**src/rtl/audio_i2s_tx.sv**
```systemverilog
// Mono I2S transmitter: buffers 16-bit samples in a small FIFO and serializes
// each one MSB-first on both channels of a codec-clocked I2S frame.
module audio_i2s_tx #(
   parameter int FIFO_DEPTH = 4,
   parameter int DATA_W     = 16
) (
   input  logic                          i_clk,
   input  logic                          i_rst,
   input  logic                          i_bclk,
   input  logic                          i_daclrck,
   input  logic [DATA_W-1:0]             i_data,
   input  logic                          i_valid,
   input  logic                          i_en,
   input  logic                          i_clr,
   output logic                          o_dacdat,
   output logic [$clog2(FIFO_DEPTH):0]   o_level,
   output logic                          o_full,
   output logic                          o_pop,
   output logic                          o_underrun,
   output logic                          o_overflow
);
   localparam int AW = $clog2(FIFO_DEPTH);
   localparam int LW = AW + 1;
   localparam int CW = $clog2(DATA_W);

   localparam logic [1:0] S_WAIT  = 2'd0;
   localparam logic [1:0] S_DELAY = 2'd1;
   localparam logic [1:0] S_SHIFT = 2'd2;
   localparam logic [1:0] S_PAD   = 2'd3;

   logic [2:0]        bclk_sync_q, bclk_sync_d;
   logic [2:0]        lrck_sync_q, lrck_sync_d;
   logic [AW-1:0]     wr_ptr_q, wr_ptr_d, rd_ptr_q, rd_ptr_d;
   logic [LW-1:0]     level_q, level_d;
   logic [DATA_W-1:0] mem_q [FIFO_DEPTH];
   logic [DATA_W-1:0] hold_q, hold_d, shift_q, shift_d;
   logic [CW-1:0]     bitcnt_q, bitcnt_d;
   logic [1:0]        state_q, state_d;
   logic              dacdat_q, dacdat_d;
   logic              pop_q, pop_d;
   logic              underrun_q, underrun_d, overflow_q, overflow_d;

   logic bfall, lfall, lrise, full, empty, push, pop;
   logic [DATA_W-1:0] rd_data;

   // Bit 0 is the first synchronizer stage; bits 1/2 feed edge detection.
   assign bclk_sync_d = {bclk_sync_q[1:0], i_bclk};
   assign lrck_sync_d = {lrck_sync_q[1:0], i_daclrck};
   assign bfall = bclk_sync_q[2] & ~bclk_sync_q[1];
   assign lfall = lrck_sync_q[2] & ~lrck_sync_q[1];
   assign lrise = ~lrck_sync_q[2] & lrck_sync_q[1];

   assign full    = (level_q == LW'(FIFO_DEPTH));
   assign empty   = (level_q == '0);
   assign pop     = lfall & i_en & ~empty;
   // A pop frees a slot in the same cycle, so a push into a full FIFO survives.
   assign push    = i_valid & (~full | pop);
   assign rd_data = mem_q[rd_ptr_q];

   always_comb begin
      wr_ptr_d   = push ? wr_ptr_q + AW'(1) : wr_ptr_q;
      rd_ptr_d   = pop  ? rd_ptr_q + AW'(1) : rd_ptr_q;
      level_d    = level_q;
      case ({push, pop})
         2'b10:   level_d = level_q + LW'(1);
         2'b01:   level_d = level_q - LW'(1);
         default: level_d = level_q;
      endcase
      pop_d      = pop;
      underrun_d = (lfall & i_en & empty) | (underrun_q & ~i_clr);
      overflow_d = (i_valid & full & ~pop) | (overflow_q & ~i_clr);
      hold_d     = lfall ? (pop ? rd_data : '0) : hold_q;
   end

   always_comb begin
      state_d  = state_q;
      shift_d  = shift_q;
      bitcnt_d = bitcnt_q;
      dacdat_d = dacdat_q;
      // LRCK edges take priority over a coincident BCLK fall (delay slot start).
      if (lfall) begin
         shift_d  = pop ? rd_data : '0;
         bitcnt_d = '0;
         dacdat_d = 1'b0;
         state_d  = S_DELAY;
      end else if (lrise && state_q != S_WAIT) begin
         shift_d  = hold_q;
         bitcnt_d = '0;
         dacdat_d = 1'b0;
         state_d  = S_DELAY;
      end else if (bfall) begin
         case (state_q)
            S_DELAY: begin
               dacdat_d = shift_q[DATA_W-1];
               shift_d  = {shift_q[DATA_W-2:0], 1'b0};
               bitcnt_d = CW'(DATA_W - 1);
               state_d  = S_SHIFT;
            end
            S_SHIFT: begin
               if (bitcnt_q == '0) begin
                  dacdat_d = 1'b0;
                  state_d  = S_PAD;
               end else begin
                  dacdat_d = shift_q[DATA_W-1];
                  shift_d  = {shift_q[DATA_W-2:0], 1'b0};
                  bitcnt_d = bitcnt_q - CW'(1);
               end
            end
            default: dacdat_d = 1'b0;
         endcase
      end
   end

   generate
      for (genvar gi = 0; gi < FIFO_DEPTH; gi++) begin : g_mem
         always_ff @(posedge i_clk or posedge i_rst) begin
            if (i_rst)
               mem_q[gi] <= '0;
            else if (push && wr_ptr_q == AW'(gi))
               mem_q[gi] <= i_data;
         end
      end
   endgenerate

   always_ff @(posedge i_clk or posedge i_rst) begin
      if (i_rst) begin
         bclk_sync_q <= '0;
         lrck_sync_q <= '0;
         wr_ptr_q    <= '0;
         rd_ptr_q    <= '0;
         level_q     <= '0;
         hold_q      <= '0;
         shift_q     <= '0;
         bitcnt_q    <= '0;
         state_q     <= S_WAIT;
         dacdat_q    <= 1'b0;
         pop_q       <= 1'b0;
         underrun_q  <= 1'b0;
         overflow_q  <= 1'b0;
      end else begin
         bclk_sync_q <= bclk_sync_d;
         lrck_sync_q <= lrck_sync_d;
         wr_ptr_q    <= wr_ptr_d;
         rd_ptr_q    <= rd_ptr_d;
         level_q     <= level_d;
         hold_q      <= hold_d;
         shift_q     <= shift_d;
         bitcnt_q    <= bitcnt_d;
         state_q     <= state_d;
         dacdat_q    <= dacdat_d;
         pop_q       <= pop_d;
         underrun_q  <= underrun_d;
         overflow_q  <= overflow_d;
      end
   end

   assign o_dacdat   = dacdat_q;
   assign o_level    = level_q;
   assign o_full     = full;
   assign o_pop      = pop_q;
   assign o_underrun = underrun_q;
   assign o_overflow = overflow_q;
endmodule

```
**config.mk**
```make
export PLATFORM = ihp-sg13g2
export DESIGN_NAME = audio_i2s_tx
export DESIGN_NICKNAME = d
export VERILOG_FILES = /design/src/rtl/audio_i2s_tx.sv
export SDC_FILE = /design/constraint.sdc
export NUM_CORES = 1
export LEC_CHECK = 0
export BUFFER_PORTS_ARGS = -buffer_cell sg13g2_buf_2
export CAP_MARGIN = 10
export CELL_PAD_IN_SITES_DETAIL_PLACEMENT = 1
export CELL_PAD_IN_SITES_GLOBAL_PLACEMENT = 2
export CORE_AREA = 25 25 200 203
export DETAILED_ROUTE_END_ITERATION = 7
export DIE_AREA = 0 0 225 228
export GPL_TIMING_DRIVEN = 0
export PLACE_DENSITY = 0.7
export SYNTH_ARGS = -nofsm -noshare
export SYNTH_HDL_FRONTEND = slang
export SYNTH_SLANG_ARGS = --single-unit
export TNS_END_PERCENT = 100
```
**constraint.sdc**
```tcl
create_clock -name i_clk -period 6.4 [get_ports i_clk]
set_input_delay 0 -clock i_clk [delete_from_list [all_inputs] [get_ports i_clk]]
set_output_delay 0 -clock i_clk [all_outputs]
set_load 0.005 [all_outputs]
```
; Word level (Yosys, flattened, before mapping)
; Index checks and enable logic that the tools add are counted.
[op_classes]
addsub = 5
order_cmp = 1
n_eq_ne = 10
muxes = 25
bitwise = 22
n_reduce_logical = 14
[ops]
columns = op, n
row1 = 16-bit 2-to-1 mux, 7
row2 = 16-bit binary-select mux with 2-bit select, 1
row3 = 16-bit one-hot mux with 2 select lines, 1
row4 = 4-bit 2-to-1 mux, 4
row5 = 1-bit AND, 11
row6 = "2-bit == test, second input constant", 4
row7 = 2-bit 2-to-1 mux, 4
row8 = "4-bit inequality test, second input constant", 2
row9 = 4-bit one-hot mux with 2 select lines, 1
row10 = 1-bit inverter, 7
row11 = "2-bit by 1-bit == test with 1-bit output, second input constant", 3
row12 = 3-bit one-hot mux with 2 select lines, 1
row13 = 3-bit AND reduction, 2
row14 = 1-bit logical AND, 5
row15 = "2-bit by 1-bit adder with 2-bit output, second input constant", 2
row16 = 4-bit zero test, 1
row17 = 1-bit 2-to-1 mux, 4
row18 = 2-bit one-hot mux with 2 select lines, 1
row19 = 2-bit nonzero test, 2
row20 = 4-bit nonzero test, 1
row21 = "4-bit by 1-bit subtractor with 4-bit output, second input constant", 1
row22 = "3-bit by 1-bit adder with 3-bit output, second input constant", 1
row23 = "3-bit == test, second input constant", 1
row24 = "3-bit greater-or-equal comparator, second input constant", 1
row25 = 7 further kinds, 9
[word_totals]
regBits = 119
output_inout_bits = 8

; Depth between registers and ports, before layout
; Gate-level depths: netlist (run 1).
[depth]
ltp_word = 8
mapped_depth = 9
ltp_nobuf = 6

; Worst setup path before layout (run 1)
; No wires, ideal clock.
[synth_timing]
path_type = register to register
startpoint = register rd_ptr_q[0]
endpoint = register shift_q[1]
setup_time_ps = 122
t_arrival_ps = 1007
t_required_ps = 6278
path_slack_ps = 5271
path_stages_with_launch = 7
n_path_buf = 2
cell_sequence = dfrbpq_1 buf_4 buf_4 mux4_1 and2_1 nand3b_1 mux2_1
[synth_between]
elab_chain_len = 6
[synth_lines]
columns = element, line_no
row1 = from (decl), 33  ; logic [AW-1:0] wr_ptr_q, wr_ptr_d, rd_ptr_q, rd_ptr_d;
row2 = from (signal assigned), 144  ; rd_ptr_q <= rd_ptr_d;
row3 = 2-bit inverter with 3-bit output (implied by the code), 58  ; assign rd_data = mem_q[rd_ptr_q];
row4 = 16-bit binary-select mux with 2-bit select, 58
row5 = 16-bit 2-to-1 mux (implied by the code) (2 in a row), 58
row6 = 16-bit 2-to-1 mux, 82  ; shift_d = pop ? rd_data : '0;
row7 = 16-bit 2-to-1 mux, 81  ; if (lfall) begin
row8 = to (signal assigned), 147  ; shift_q <= shift_d;
row9 = to (decl), 36  ; logic [DATA_W-1:0] hold_q, hold_d, shift_q, shift_d;
; Every way passes these cells. The select of a mux whose other input is x is not followed.
; A chain may end at the register's enable or synchronous reset.

; Final worst setup path (run 1)
[layout_timing]
startpoint = register rd_ptr_q[0]
endpoint = register shift_q[4]
; Same word-level chain as after synthesis.

==> out/results.tsv, run 1 <==
stage	metric	value	unit
run_status	outcome	complete, but fails checks	
run_status	violated checks	fanout limit	
pwr	Power Internal	0.00263	W
layout	synth-to-layout area growth	24.3	%
layout	Final Cell Area	12300	sq um
worst_setup_path	delay-heaviest family, CP	buffers and inverters	
sta	max-fanout violation count	1	
routing	Final ANT Viol Nets	0	
cts	CTS H-Tree Depth	5	
cts	PostCTS Resize Cnt	0	
sta	Least-Margin Pin Slew	402	ps
floorplanning	n_taps	0	
worst_setup_path	CP endpoint kind	flop	
sta	Final Skew	5.76	ps
pwr	clock share of power	31.6	%
sta	Period minus WS final	1950	ps
global_routing	initial antenna violation count	0	
pwr	combinational power share	20.1	%
cts	clock sinks	119	
floorplanning	Placeable Area	30300	sq um
hold_path	worst hold path type	input port to flop	
floorplanning	Die Y	228	um
worst_setup_path	worst-path fanout max	8	
placed_design	Placer Congestion	0.461	
sta	Final Cycle Share	30.5	%
hold_path	hold_sp	i_en	
routing	1st-iter DRT viols	145	
floorplanning	die width	225	um
worst_setup_path	Worst Path Required	6650	ps
worst_setup_path	Startpoint Class	flop	
cts	CTS tree	done	
routing	Metal4 wire len	92	um
yosys	#FFs+latches synth	119	
worst_setup_path	Reg2Reg Setup Slack	4450	ps
placed_design	Buffers on Ports	29	
floorplanning	starting density of the core	32.7	%
worst_setup_path	r2r endpoint	shift_q[4]	
worst_setup_path	critical path cell sequence	buf_4 -> buf_1 -> buf_4 -> buf_1 -> mux4_1 -> and2_1 -> nand3b_1 -> mux2_1	
routing	routed vias	3502	
sta	Max Slew Vio Count	0	
cts	cts-stage hold buffer count	21	
yosys	Yosys cell types	32	
yosys	Seq/Total Area, Yosys	58.9	%
pwr	Net Sw Frac	19.9	%
routing	DR pass1 iterations	4	
sta	RSZ-0062 raised after global routing	false	
routing	drt total wl	17900	um
cts	Worst-path clk slew	20	ps
worst_setup_path	Worst path max stage delay	340	ps
pwr	Power Dens Cells	267	nW/um^2
placed_design	Post-DP HPWL	12900	um
cts	post-CTS setup buffer count	0	
routing	drt drc	0	
layout	# diodes	0	
cts	clk root buf	buf_8	
global_routing	Total GRT Usage	4.91	%
pwr	maximum vdd drop	0.00460	V
worst_setup_path	Arr. time, crit path	2200	ps
floorplanning	Total Die Area	51300	sq um
yosys	Mapped Area	9900	sq um
sta	Max Fclk	512	MHz
yosys	synthesized area per cell	24.7	sq um
global_routing	largest net degree at the start of global routing	17	
routing	WL per Instance	33.0	um
routing	Metal3 wire length	7750	um
cts	Worst-Skew Late Latency	370	ps
placed_design	dpl cell area	10400	sq um
yosys	yosys warns	1	
hold_path	Worst Hold Depth	5	
layout	nets@finish	559	
cts	CTS Buf Count	49	
sta	setup TNS	0	ps
sta	Final setup viols	0	
hold_path	worst-case hold path end point	rd_ptr_q[0]	
cts	CTS Buffer Depth	3	
global_routing	Remaining Overflow, GRT	0	
layout	share of cells above drive strength 1	20.4	%
routing	via/cell ratio	6.45	
sta	final hold viol count	0	
layout	filler instances	1917	
yosys	Syn Inst Count	401	
global_routing	number of global-route vias before repair	3981	
sta	slew margin rel.	84.0	%
worst_setup_path	critical path buffer and inverter count	4	
pwr	Sequential Power Share	48.3	%
pwr	NetSw	0.000653	W
worst_setup_path	kind of critical path	flop to flop	
floorplanning	FP Rows	46	
worst_setup_path	Slowest cell on crit path	buf_1	
global_routing	first-pass GRT wire length	28600	um
routing	WL Metal2	10100	um
worst_setup_path	Reg2Reg Depth	8	
run	max cap viols	0	
pwr	Pleak	1190	nW
floorplanning	num ports	31	
yosys	syn nets	424	
worst_setup_path	R2R Path Start	rd_ptr_q[0]	
pwr	post-layout power	0.00328	W
## synthesized netlist by cell type
library cell | n | share of area (%)
buf_16 | 1 | 0.46
o21ai_1 | 11 | 1.0
or2_1 | 1 | 0.092
nand2b_1 | 7 | 0.64
buf_2 | 3 | 0.27
nor2_1 | 9 | 0.66
a22oi_1 | 1 | 0.11
nand4_1 | 2 | 0.22
a21oi_1 | 10 | 0.92
a21o_1 | 16 | 2.1
buf_4 | 7 | 1.0
inv_1 | 7 | 0.38
buf_1 | 7 | 0.51
and2_1 | 20 | 1.8
xnor2_1 | 7 | 1.0
nor2_2 | 3 | 0.33
or3_1 | 2 | 0.26
nand3_1 | 17 | 1.6
nand2_1 | 19 | 1.4
inv_4 | 1 | 0.11
nand2b_2 | 1 | 0.15
nor3_1 | 2 | 0.18
mux2_1 | 77 | 14
nor2b_1 | 2 | 0.18
nand3b_1 | 16 | 2.1
buf_8 | 8 | 1.9
dfrbpq_1 | 119 | 59
nand2_2 | 1 | 0.11
nor3_2 | 2 | 0.33
mux2_2 | 4 | 0.81
mux4_1 | 16 | 6.2
a21oi_2 | 2 | 0.29
## worst max path at each step
stage | from | cells past startpoint | endpoint
2_1_floorplan | i_rst | 1 | bclk_sync_q[0]
3_3_place_gp | i_rst | 2 | hold_q[5]
3_5_place_dp | rd_ptr_q[0] | 8 | shift_q[2]
4_1_cts | rd_ptr_q[0] | 8 | shift_q[2]
5_1_grt | rd_ptr_q[0] | 8 | shift_q[2]
6_report | rd_ptr_q[0] | 8 | shift_q[4]
## through the flow
stage | std cells | utilization (%) | hold WS (ps) | setup slack (ps)
after CTS | 543 | 40.6 | 78.1 | 4430
after global routing | 543 | 40.6 | 70.8 | 4340
after detailed placement | 464 | 34.4 | 92.4 | 4440
after floorplan | 401 | - | 32.2 | 4150
after global placement | 430 | 33.6 | 92.9 | 3280
final | 543 | 40.6 | 87.8 | 4450
## metal layers
layer   vias up  GRT usage [%]  part of all wire [%]
Metal2     1659           12.7                    56
Metal3       16           7.51                    43
Metal5        -              0                     0
Metal1     1827              -                     -
Metal4        0              0                  0.51
## layout make-up
class	count	area (sq um)	share of cell area (%)
multi-input combinational	248	3610	29.3
sequential	119	5830	47.4
timing repair buffer	84	853	6.93
clock inverter	9	49.0	0.398
buffer	26	414	3.36
inverter	8	49.0	0.398
clock buffer	49	1500	12.2
## power by group through the flow
| stage | clock (W) | combinational [W] | sequential, W |
|---|---|---|---|
| floorplan | 0 | 0.000523 | 0.00156 |
| global placement | 0 | 0.000626 | 0.00159 |
| detailed placement | 0 | 0.000655 | 0.00159 |
| CTS | 0.00105 | 0.000668 | 0.00159 |
| global route | 0.00109 | 0.000715 | 0.00161 |
| finish | 0.00104 | 0.000659 | 0.00159 |
## kinds of logic after synthesis
logic type      Yosys count  synth area share (%)
flops                   119                  58.9
simple gates            104                  9.99
buf+inv                  34                  4.67
compound gates           40                  4.38
xor+xnor                  7                  1.03
mux                      97                  21.1
## placed cells by master, fill, tap and decap left out, drive strengths merged, types with 12 or more instances in the layout
cell / netlist / final
mux4: 16 / 16
nor2: 12 / 12
nand2: 20 / 20
and2: 20 / 20
nand3: 17 / 17
dfrbpq: 119 / 119
a21oi: 12 / 12
dlygate4sd3: 0 / 21
inv: 8 / 17
nand3b: 16 / 16
mux2: 81 / 81
buf: 26 / 138
a21o: 16 / 16
## sequential cells by signal, summed over array words and instances, names as in the netlist
name,count
o_dacdat,1
o_underrun,1
bclk_sync_q,3
mem_q,64
rd_ptr_q,2
hold_q,16
shift_q,16
wr_ptr_q,2
state_q,2
o_level,3
lrck_sync_q,3
o_pop,1
o_overflow,1
bitcnt_q,4
## worst register-to-register path, stage by stage (launching register included)
cell      delay, ps
dfrbpq_1        170
buf_4            90
buf_1           330
buf_4           230
buf_1           340
mux4_1          350
and2_1          100
nand3b_1        100
mux2_1          120
(Power assumes the default switching activity.)
==> run 2: changes to the inputs <==
PLACE_DENSITY = 0.73   (was 0.7)
clock period = 1.7 ns   (was 6.4 ns; I/O delays follow)
==> out/results.tsv, run 2 (synthesis results as in run 1) <==
stage	metric	value	unit	change
run_status	outcome	complete, but fails checks		unchanged
run_status	violated checks	fanout limit		unchanged
cts	CTS H-Tree Depth	5		unchanged
layout	most flop-heavy register	mem_q		unchanged
pwr	Power Dens Cells	1000	nW/um^2	was 267 nW/um^2
worst_setup_path	CP endpoint kind	flop		unchanged
cts	CTS tree	done		unchanged
sta	final hold viol count	0		unchanged
routing	Metal4 wire len	98	um	was 92 um
routing	1st-iter DRT viols	124		was 145
placed_design	Buffers on Ports	29		unchanged
worst_setup_path	kind of critical path	flop to flop		unchanged
layout	# diodes	0		unchanged
layout	share of cells above drive strength 1	21.3	%	was 20.4%
layout	area of the multi-input gates	3610	sq um	unchanged
worst_setup_path	Worst Path Required	1940	ps	was 6650 ps
sta	max-fanout violation count	1		unchanged
routing	drt drc	0		unchanged
layout	max reg flops	64		unchanged
cts	clk root buf	buf_8		unchanged
hold_path	worst hold path type	input port to async pin		was input port to flop
routing	WL Metal2	10700	um	was 10100 um
global_routing	Remaining Overflow, GRT	0		unchanged
floorplanning	Placeable Area	30300	sq um	unchanged
floorplanning	FP Rows	46		unchanged
global_routing	Total GRT Usage	4.94	%	was 4.91%
layout	synth-to-layout area growth	24.5	%	was 24.3%
routing	via/cell ratio	6.44		was 6.45
floorplanning	n_taps	0		unchanged
floorplanning	starting density of the core	32.7	%	unchanged
floorplanning	num ports	31		unchanged
sta	Final Skew	4.19	ps	was 5.76 ps
layout	most frequent cells in the layout	119 x dfrbpq_1, 77 x mux2_1, 41 x buf_8		was 119 x dfrbpq_1, 77 x mux2_1, 41 x buf_8, 41 x buf_1, 32 x buf_2
global_routing	largest net degree at the start of global routing	17		unchanged
worst_setup_path	Startpoint Class	flop		unchanged
sta	slew margin rel.	87.0	%	was 84.0%
global_routing	number of global-route vias before repair	4008		was 3981
routing	Metal3 wire length	7180	um	was 7750 um
routing	DR pass1 iterations	4		unchanged
run	max cap viols	0		unchanged
worst_setup_path	worst-path fanout max	8		unchanged
worst_setup_path	Arr. time, crit path	1830	ps	was 2200 ps
sta	RSZ-0062 raised after global routing	false		unchanged
global_routing	initial antenna violation count	0		unchanged
floorplanning	Total Die Area	51300	sq um	unchanged
cts	clock sinks	119		unchanged
sta	Max Fclk	631	MHz	was 512 MHz
sta	Least-Margin Pin Slew	327	ps	was 402 ps
pwr	maximum vdd drop	0.00905	V	was 0.00460 V
cts	CTS Buffer Depth	3		unchanged
sta	Max Slew Vio Count	0		unchanged
routing	WL per Instance	33.1	um	was 33.0 um
layout	sequential cell area	5830	sq um	unchanged
layout	nets@finish	560		was 559
global_routing	first-pass GRT wire length	28800	um	was 28600 um
cts	CTS Buf Count	49		unchanged
placed_design	Placer Congestion	0.458		was 0.461
cts	Worst-Skew Late Latency	360	ps	was 370 ps
floorplanning	die width	225	um	unchanged
layout	final core occ	40.7	%	was 40.6%
sta	Period minus WS final	1590	ps	was 1950 ps
pwr	Pleak	1190	nW	about the same
routing	drt total wl	18000	um	was 17900 um
routing	Final ANT Viol Nets	0		unchanged
placed_design	Post-DP HPWL	12900	um	about the same
routing	routed vias	3502		unchanged
layout	Largest regs	mem_q x64, hold_q x16, shift_q x16		unchanged
layout	most common cell after layout, fill and taps aside	dfrbpq_1		unchanged
floorplanning	Die Y	228	um	unchanged
layout	filler instances	1909		was 1917
sta	Final Cycle Share	93.2	%	was 30.5%
cts	Worst-path clk slew	20	ps	about the same
sta	final hold slack	42.6	ps	was 87.8 ps
sta	Final setup viols	0		unchanged
-- run 2: cell count changes in the layout (fill, tap and decap cells not counted) --
cell   previous run  this run
buf_1            41        38
buf_2            32        36
inv_1            16        15
inv_2             0         1
-- run 2: critical path, cell delays in order (launching register included) --
cell      delay, ps
dfrbpq_1        170
buf_4           100
buf_2           210
buf_4           180
buf_2           210
mux4_1          280
and2_1          100
nand3b_1        100
mux2_1          120
-- run 2: per-layer routing --
metal	track usage [%]	up-vias	part of all wire [%]
Metal1	-	1819	-
Metal2	13.3	1651	60
Metal3	7.13	32	40
Metal4	0	0	0.54
Metal5	0	-	0
-- run 2: final timing paths --
| kind | startpoint | end | slack, ps | cells after the start |
|---|---|---|---|---|
| worst max-delay path | rd_ptr_q[0] | shift_q[4] | 110 | 8 |
| worst min-delay path | i_rst | rd_ptr_q[1] | 40 | 3 |
| worst max register to register | rd_ptr_q[0] | shift_q[4] | 110 | 8 |
| worst min register to register | bclk_sync_q[0] | bclk_sync_q[1] | 190 | 0 |
| max in group asynchronous | i_rst | mem_q[18] | 870 | 6 |
| min in group i_clk | i_en | rd_ptr_q[0] | 90 | 5 |
-- run 2: per-stage QoR --
stage / area (sq um) / worst slack, ps / power, W / cells / setup TNS (ps)
CTS: 12300 / 38.5 / 0.0124 / 544 / 0
detailed placement: 10400 / -253 / 0.00846 / 465 / -2060
floorplan: 9900 / 449 / 0.00782 / 401 / 0
global route: 12300 / 0.537 / 0.0129 / 544 / 0
finish: 12300 / 115 / 0.0124 / 544 / 0
global placement: 10200 / -28.2 / 0.00831 / 430 / -842
-- run 2: power by group --
part / switching [W] / internal [W]
logic: 0.000895 / 0.00158
registers: 0.000445 / 0.00552
clock network: 0.00112 / 0.00280
-- run 2: cell type report --
class	count	area share, %
sequential	119	47.3
multi-input combinational	248	29.3
clock buffer	49	12.2
timing repair buffer	85	7.04
buffer	26	3.36
inverter	8	0.412
clock inverter	9	0.397
-- run 2: timing repair --
action                                  4_1_cts  5_1_grt
gates cloned                                  0        0
gates resized for setup                       2        2
hold buffers                                 21        0
hold endpoints to repair                     73        0
endpoints found under the setup margin       12       15
setup buffers                                 0        0
==> run 3: changes to the inputs <==
HOLD_SLACK_MARGIN = 0.05   (was unset)
SETUP_SLACK_MARGIN = 0.5   (was unset)
SLEW_MARGIN = 30   (was unset)
==> out/results.tsv, run 3 (synthesis results as in run 1) <==
stage	metric	value	unit	change
run_status	outcome	complete, but fails checks		unchanged
run_status	violated checks	hold timing, fanout limit		was fanout limit
cts	cts-stage hold buffer count	21		unchanged
worst_setup_path	Worst Path Required	1940	ps	about the same
run	max cap viols	0		unchanged
sta	max-fanout violation count	1		unchanged
worst_setup_path	r2r endpoint	shift_q[3]		was shift_q[4]
cts	CTS H-Tree Depth	5		unchanged
cts	Worst-Skew Late Latency	370	ps	was 360 ps
routing	1st-iter DRT viols	167		was 124
global_routing	Total GRT Usage	5.15	%	was 4.94%
sta	Period minus WS final	1280	ps	was 1590 ps
layout	sequential cell area	5840	sq um	was 5830 sq um
worst_setup_path	crit path to	shift_q[3]		was shift_q[4]
cts	CTS tree	done		unchanged
layout	Largest regs	mem_q x64, hold_q x16, shift_q x16		unchanged
sta	setup TNS	0	ps	unchanged
global_routing	first-pass GRT wire length	30300	um	was 28800 um
floorplanning	n_taps	0		unchanged
floorplanning	Total Die Area	51300	sq um	unchanged
sta	Final Skew	11.7	ps	was 4.19 ps
global_routing	initial antenna violation count	0		unchanged
cts	CTS Buf Count	49		unchanged
global_routing	Remaining Overflow, GRT	0		unchanged
hold_path	Worst Hold Depth	2		
worst_setup_path	Startpoint Class	flop		unchanged
cts	Worst-path clk slew	20	ps	about the same
layout	max reg flops	64		unchanged
global_routing	number of global-route vias before repair	4120		was 4008
sta	fin worst setup slack	421	ps	was 115 ps
global_routing	largest net degree at the start of global routing	17		unchanged
sta	RSZ-0062 raised after global routing	true		was false
layout	area of the multi-input gates	3680	sq um	was 3610 sq um
layout	nets@finish	623		was 560
worst_setup_path	worst-path fanout max	8		unchanged
placed_design	Post-DP HPWL	12900	um	about the same
worst_setup_path	Arr. time, crit path	1520	ps	was 1830 ps
placed_design	Placement Setup Slack	-270	ps	was -253 ps
floorplanning	num ports	31		unchanged
routing	WL per Instance	33.2	um	was 33.1 um
sta	final hold slack	-107	ps	was 42.6 ps
layout	share of cells above drive strength 1	29.3	%	was 21.3%
worst_setup_path	Reg2Reg Setup Slack	420	ps	was 110 ps
worst_setup_path	critical path cell sequence	nand3b_1 -> buf_2 -> nand2b_2 -> buf_8 -> inv_8 -> buf_16 -> buf_16 -> buf_16 -> and2_1 -> nand3b_1 -> mux2_1		was buf_4 -> buf_2 -> buf_4 -> buf_2 -> mux4_1 -> and2_1 -> nand3b_1 -> mux2_1
worst_setup_path	kind of critical path	flop to flop		unchanged
floorplanning	die width	225	um	unchanged
floorplanning	Placeable Area	30300	sq um	unchanged
sta	final hold viol count	4		was 0
layout	# diodes	0		unchanged
placed_design	Buffers on Ports	29		unchanged
worst_setup_path	most used cell, CP	buf_16		
cts	clock sinks	119		unchanged
routing	routed vias	3798		was 3502
layout	most frequent cells in the layout	115 x dfrbpq_1, 77 x mux2_1, 61 x buf_1		was 119 x dfrbpq_1, 77 x mux2_1, 41 x buf_8
pwr	Power Dens Cells	955	nW/um^2	was 1000 nW/um^2
floorplanning	Die Y	228	um	unchanged
worst_setup_path	Slowest cell on crit path	dfrbpq_2		was mux4_1
sta	Least-Margin Pin Slew	245	ps	was 327 ps
hold_path	worst hold path type	input port to flop		was input port to async pin
layout	synth-to-layout area growth	37.9	%	was 24.5%
layout	filler instances	1861		was 1909
placed_design	DP Cell Count	466		was 465
sta	Final setup viols	0		unchanged
worst_setup_path	R2R Path Start	lrck_sync_q[1]		was rd_ptr_q[0]
routing	via/cell ratio	6.26		was 6.44
layout	most common cell after layout, fill and taps aside	dfrbpq_1		unchanged
worst_setup_path	critical path buffer and inverter count	6		was 4
worst_setup_path	CP startpoint	lrck_sync_q[1]		was rd_ptr_q[0]
worst_setup_path	CP endpoint kind	flop		unchanged
worst_setup_path	Crit path depth	11		was 8
pwr	Pleak	1130	nW	was 1190 nW
routing	drt total wl	20200	um	was 18000 um
routing	DR pass1 iterations	4		unchanged
worst_setup_path	delay-heaviest family, CP	buffers and inverters		unchanged
cts	clk root buf	buf_8		unchanged
pwr	post-layout power	0.0130	W	was 0.0124 W
layout	final core occ	45.1	%	was 40.7%
sta	slew margin rel.	90.2	%	was 87.0%
routing	Final ANT Viol Nets	0		unchanged
placed_design	Placer Congestion	0.458		about the same
worst_setup_path	Reg2Reg Depth	11		was 8
floorplanning	starting density of the core	32.7	%	unchanged
layout	post-route insts no fill	607		was 544
sta	Max Fclk	782	MHz	was 631 MHz
cts	CTS Buffer Depth	3		unchanged
hold_path	hold_sp	i_data[7]		
layout	most flop-heavy register	mem_q		unchanged
routing	drt drc	0		unchanged
floorplanning	FP Rows	46		unchanged
sta	Final Cycle Share	75.3	%	was 93.2%
pwr	maximum vdd drop	0.00800	V	was 0.00905 V
worst_setup_path	Worst path max stage delay	190	ps	was 280 ps
sta	Max Slew Vio Count	0		unchanged
-- run 3: changes by cell type in the layout (fill, tap and decap cells not counted), moves of 3 or more --
cell      change
buf_1        +23
buf_16       +15
buf_4         +9
buf_2         +8
buf_8         +8
and2_1        -5
and2_2        +5
a21oi_1       -4
a21oi_2       +4
dfrbpq_1      -4
dfrbpq_2      +4
nor2_1        -3
nor2_2        +3
-- run 3: routing by layer --
metal	routed length [um]	track usage (%)
Metal3	7900	7.15
Metal5	0	0
Metal2	12100	14.3
Metal4	188	0
-- run 3: worst min path at each step --
stage,end
global route,mem_q[55]
floorplan,bclk_sync_q[0]
detailed placement,lrck_sync_q[0]
finish,mem_q[55]
global placement,lrck_sync_q[0]
CTS,mem_q[55]
-- run 3: timing repair --
item	4_1_cts	5_1_grt
hold endpoints to repair	74	4
setup buffers	34	28
pin swaps	17	9
gates resized for setup	69	44
setup endpoints to repair	90	102
-- run 3: metrics by stage --
step                cell area [sq um]  hold slack [ps]
finish                          13700             -107
global route                    13700             -126
CTS                             13200             -144
detailed placement              10400             92.6
global placement                10200             91.4
floorplan                        9910             32.2
-- run 3: where the power goes --
| group | internal (W) | switching [W] | total (W) |
|---|---|---|---|
| clock network | 0.00280 | 0.00113 | 0.00393 |
| registers | 0.00553 | 0.000466 | 0.00599 |
| logic | 0.00204 | 0.00108 | 0.00312 |
| total | 0.0104 | 0.00267 | 0.0130 |
-- run 3: layout make-up --
class | count | share of cell area, %
multi-input cells | 248 | 27.0
flip-flops and latches | 119 | 42.8
clock buffers | 49 | 11.0
repair buffers | 148 | 14.5
clock inverters | 9 | 0.359
plain buffers | 26 | 3.99
inverters | 8 | 0.452
-- run 3: worst reg2reg max path, stage by stage (launching register included) --
cell,delay (ps)
dfrbpq_2,190
nand3b_1,150
buf_2,110
nand2b_2,110
buf_8,90
inv_8,30
buf_16,70
buf_16,70
buf_16,70
and2_1,100
nand3b_1,80
mux2_1,100
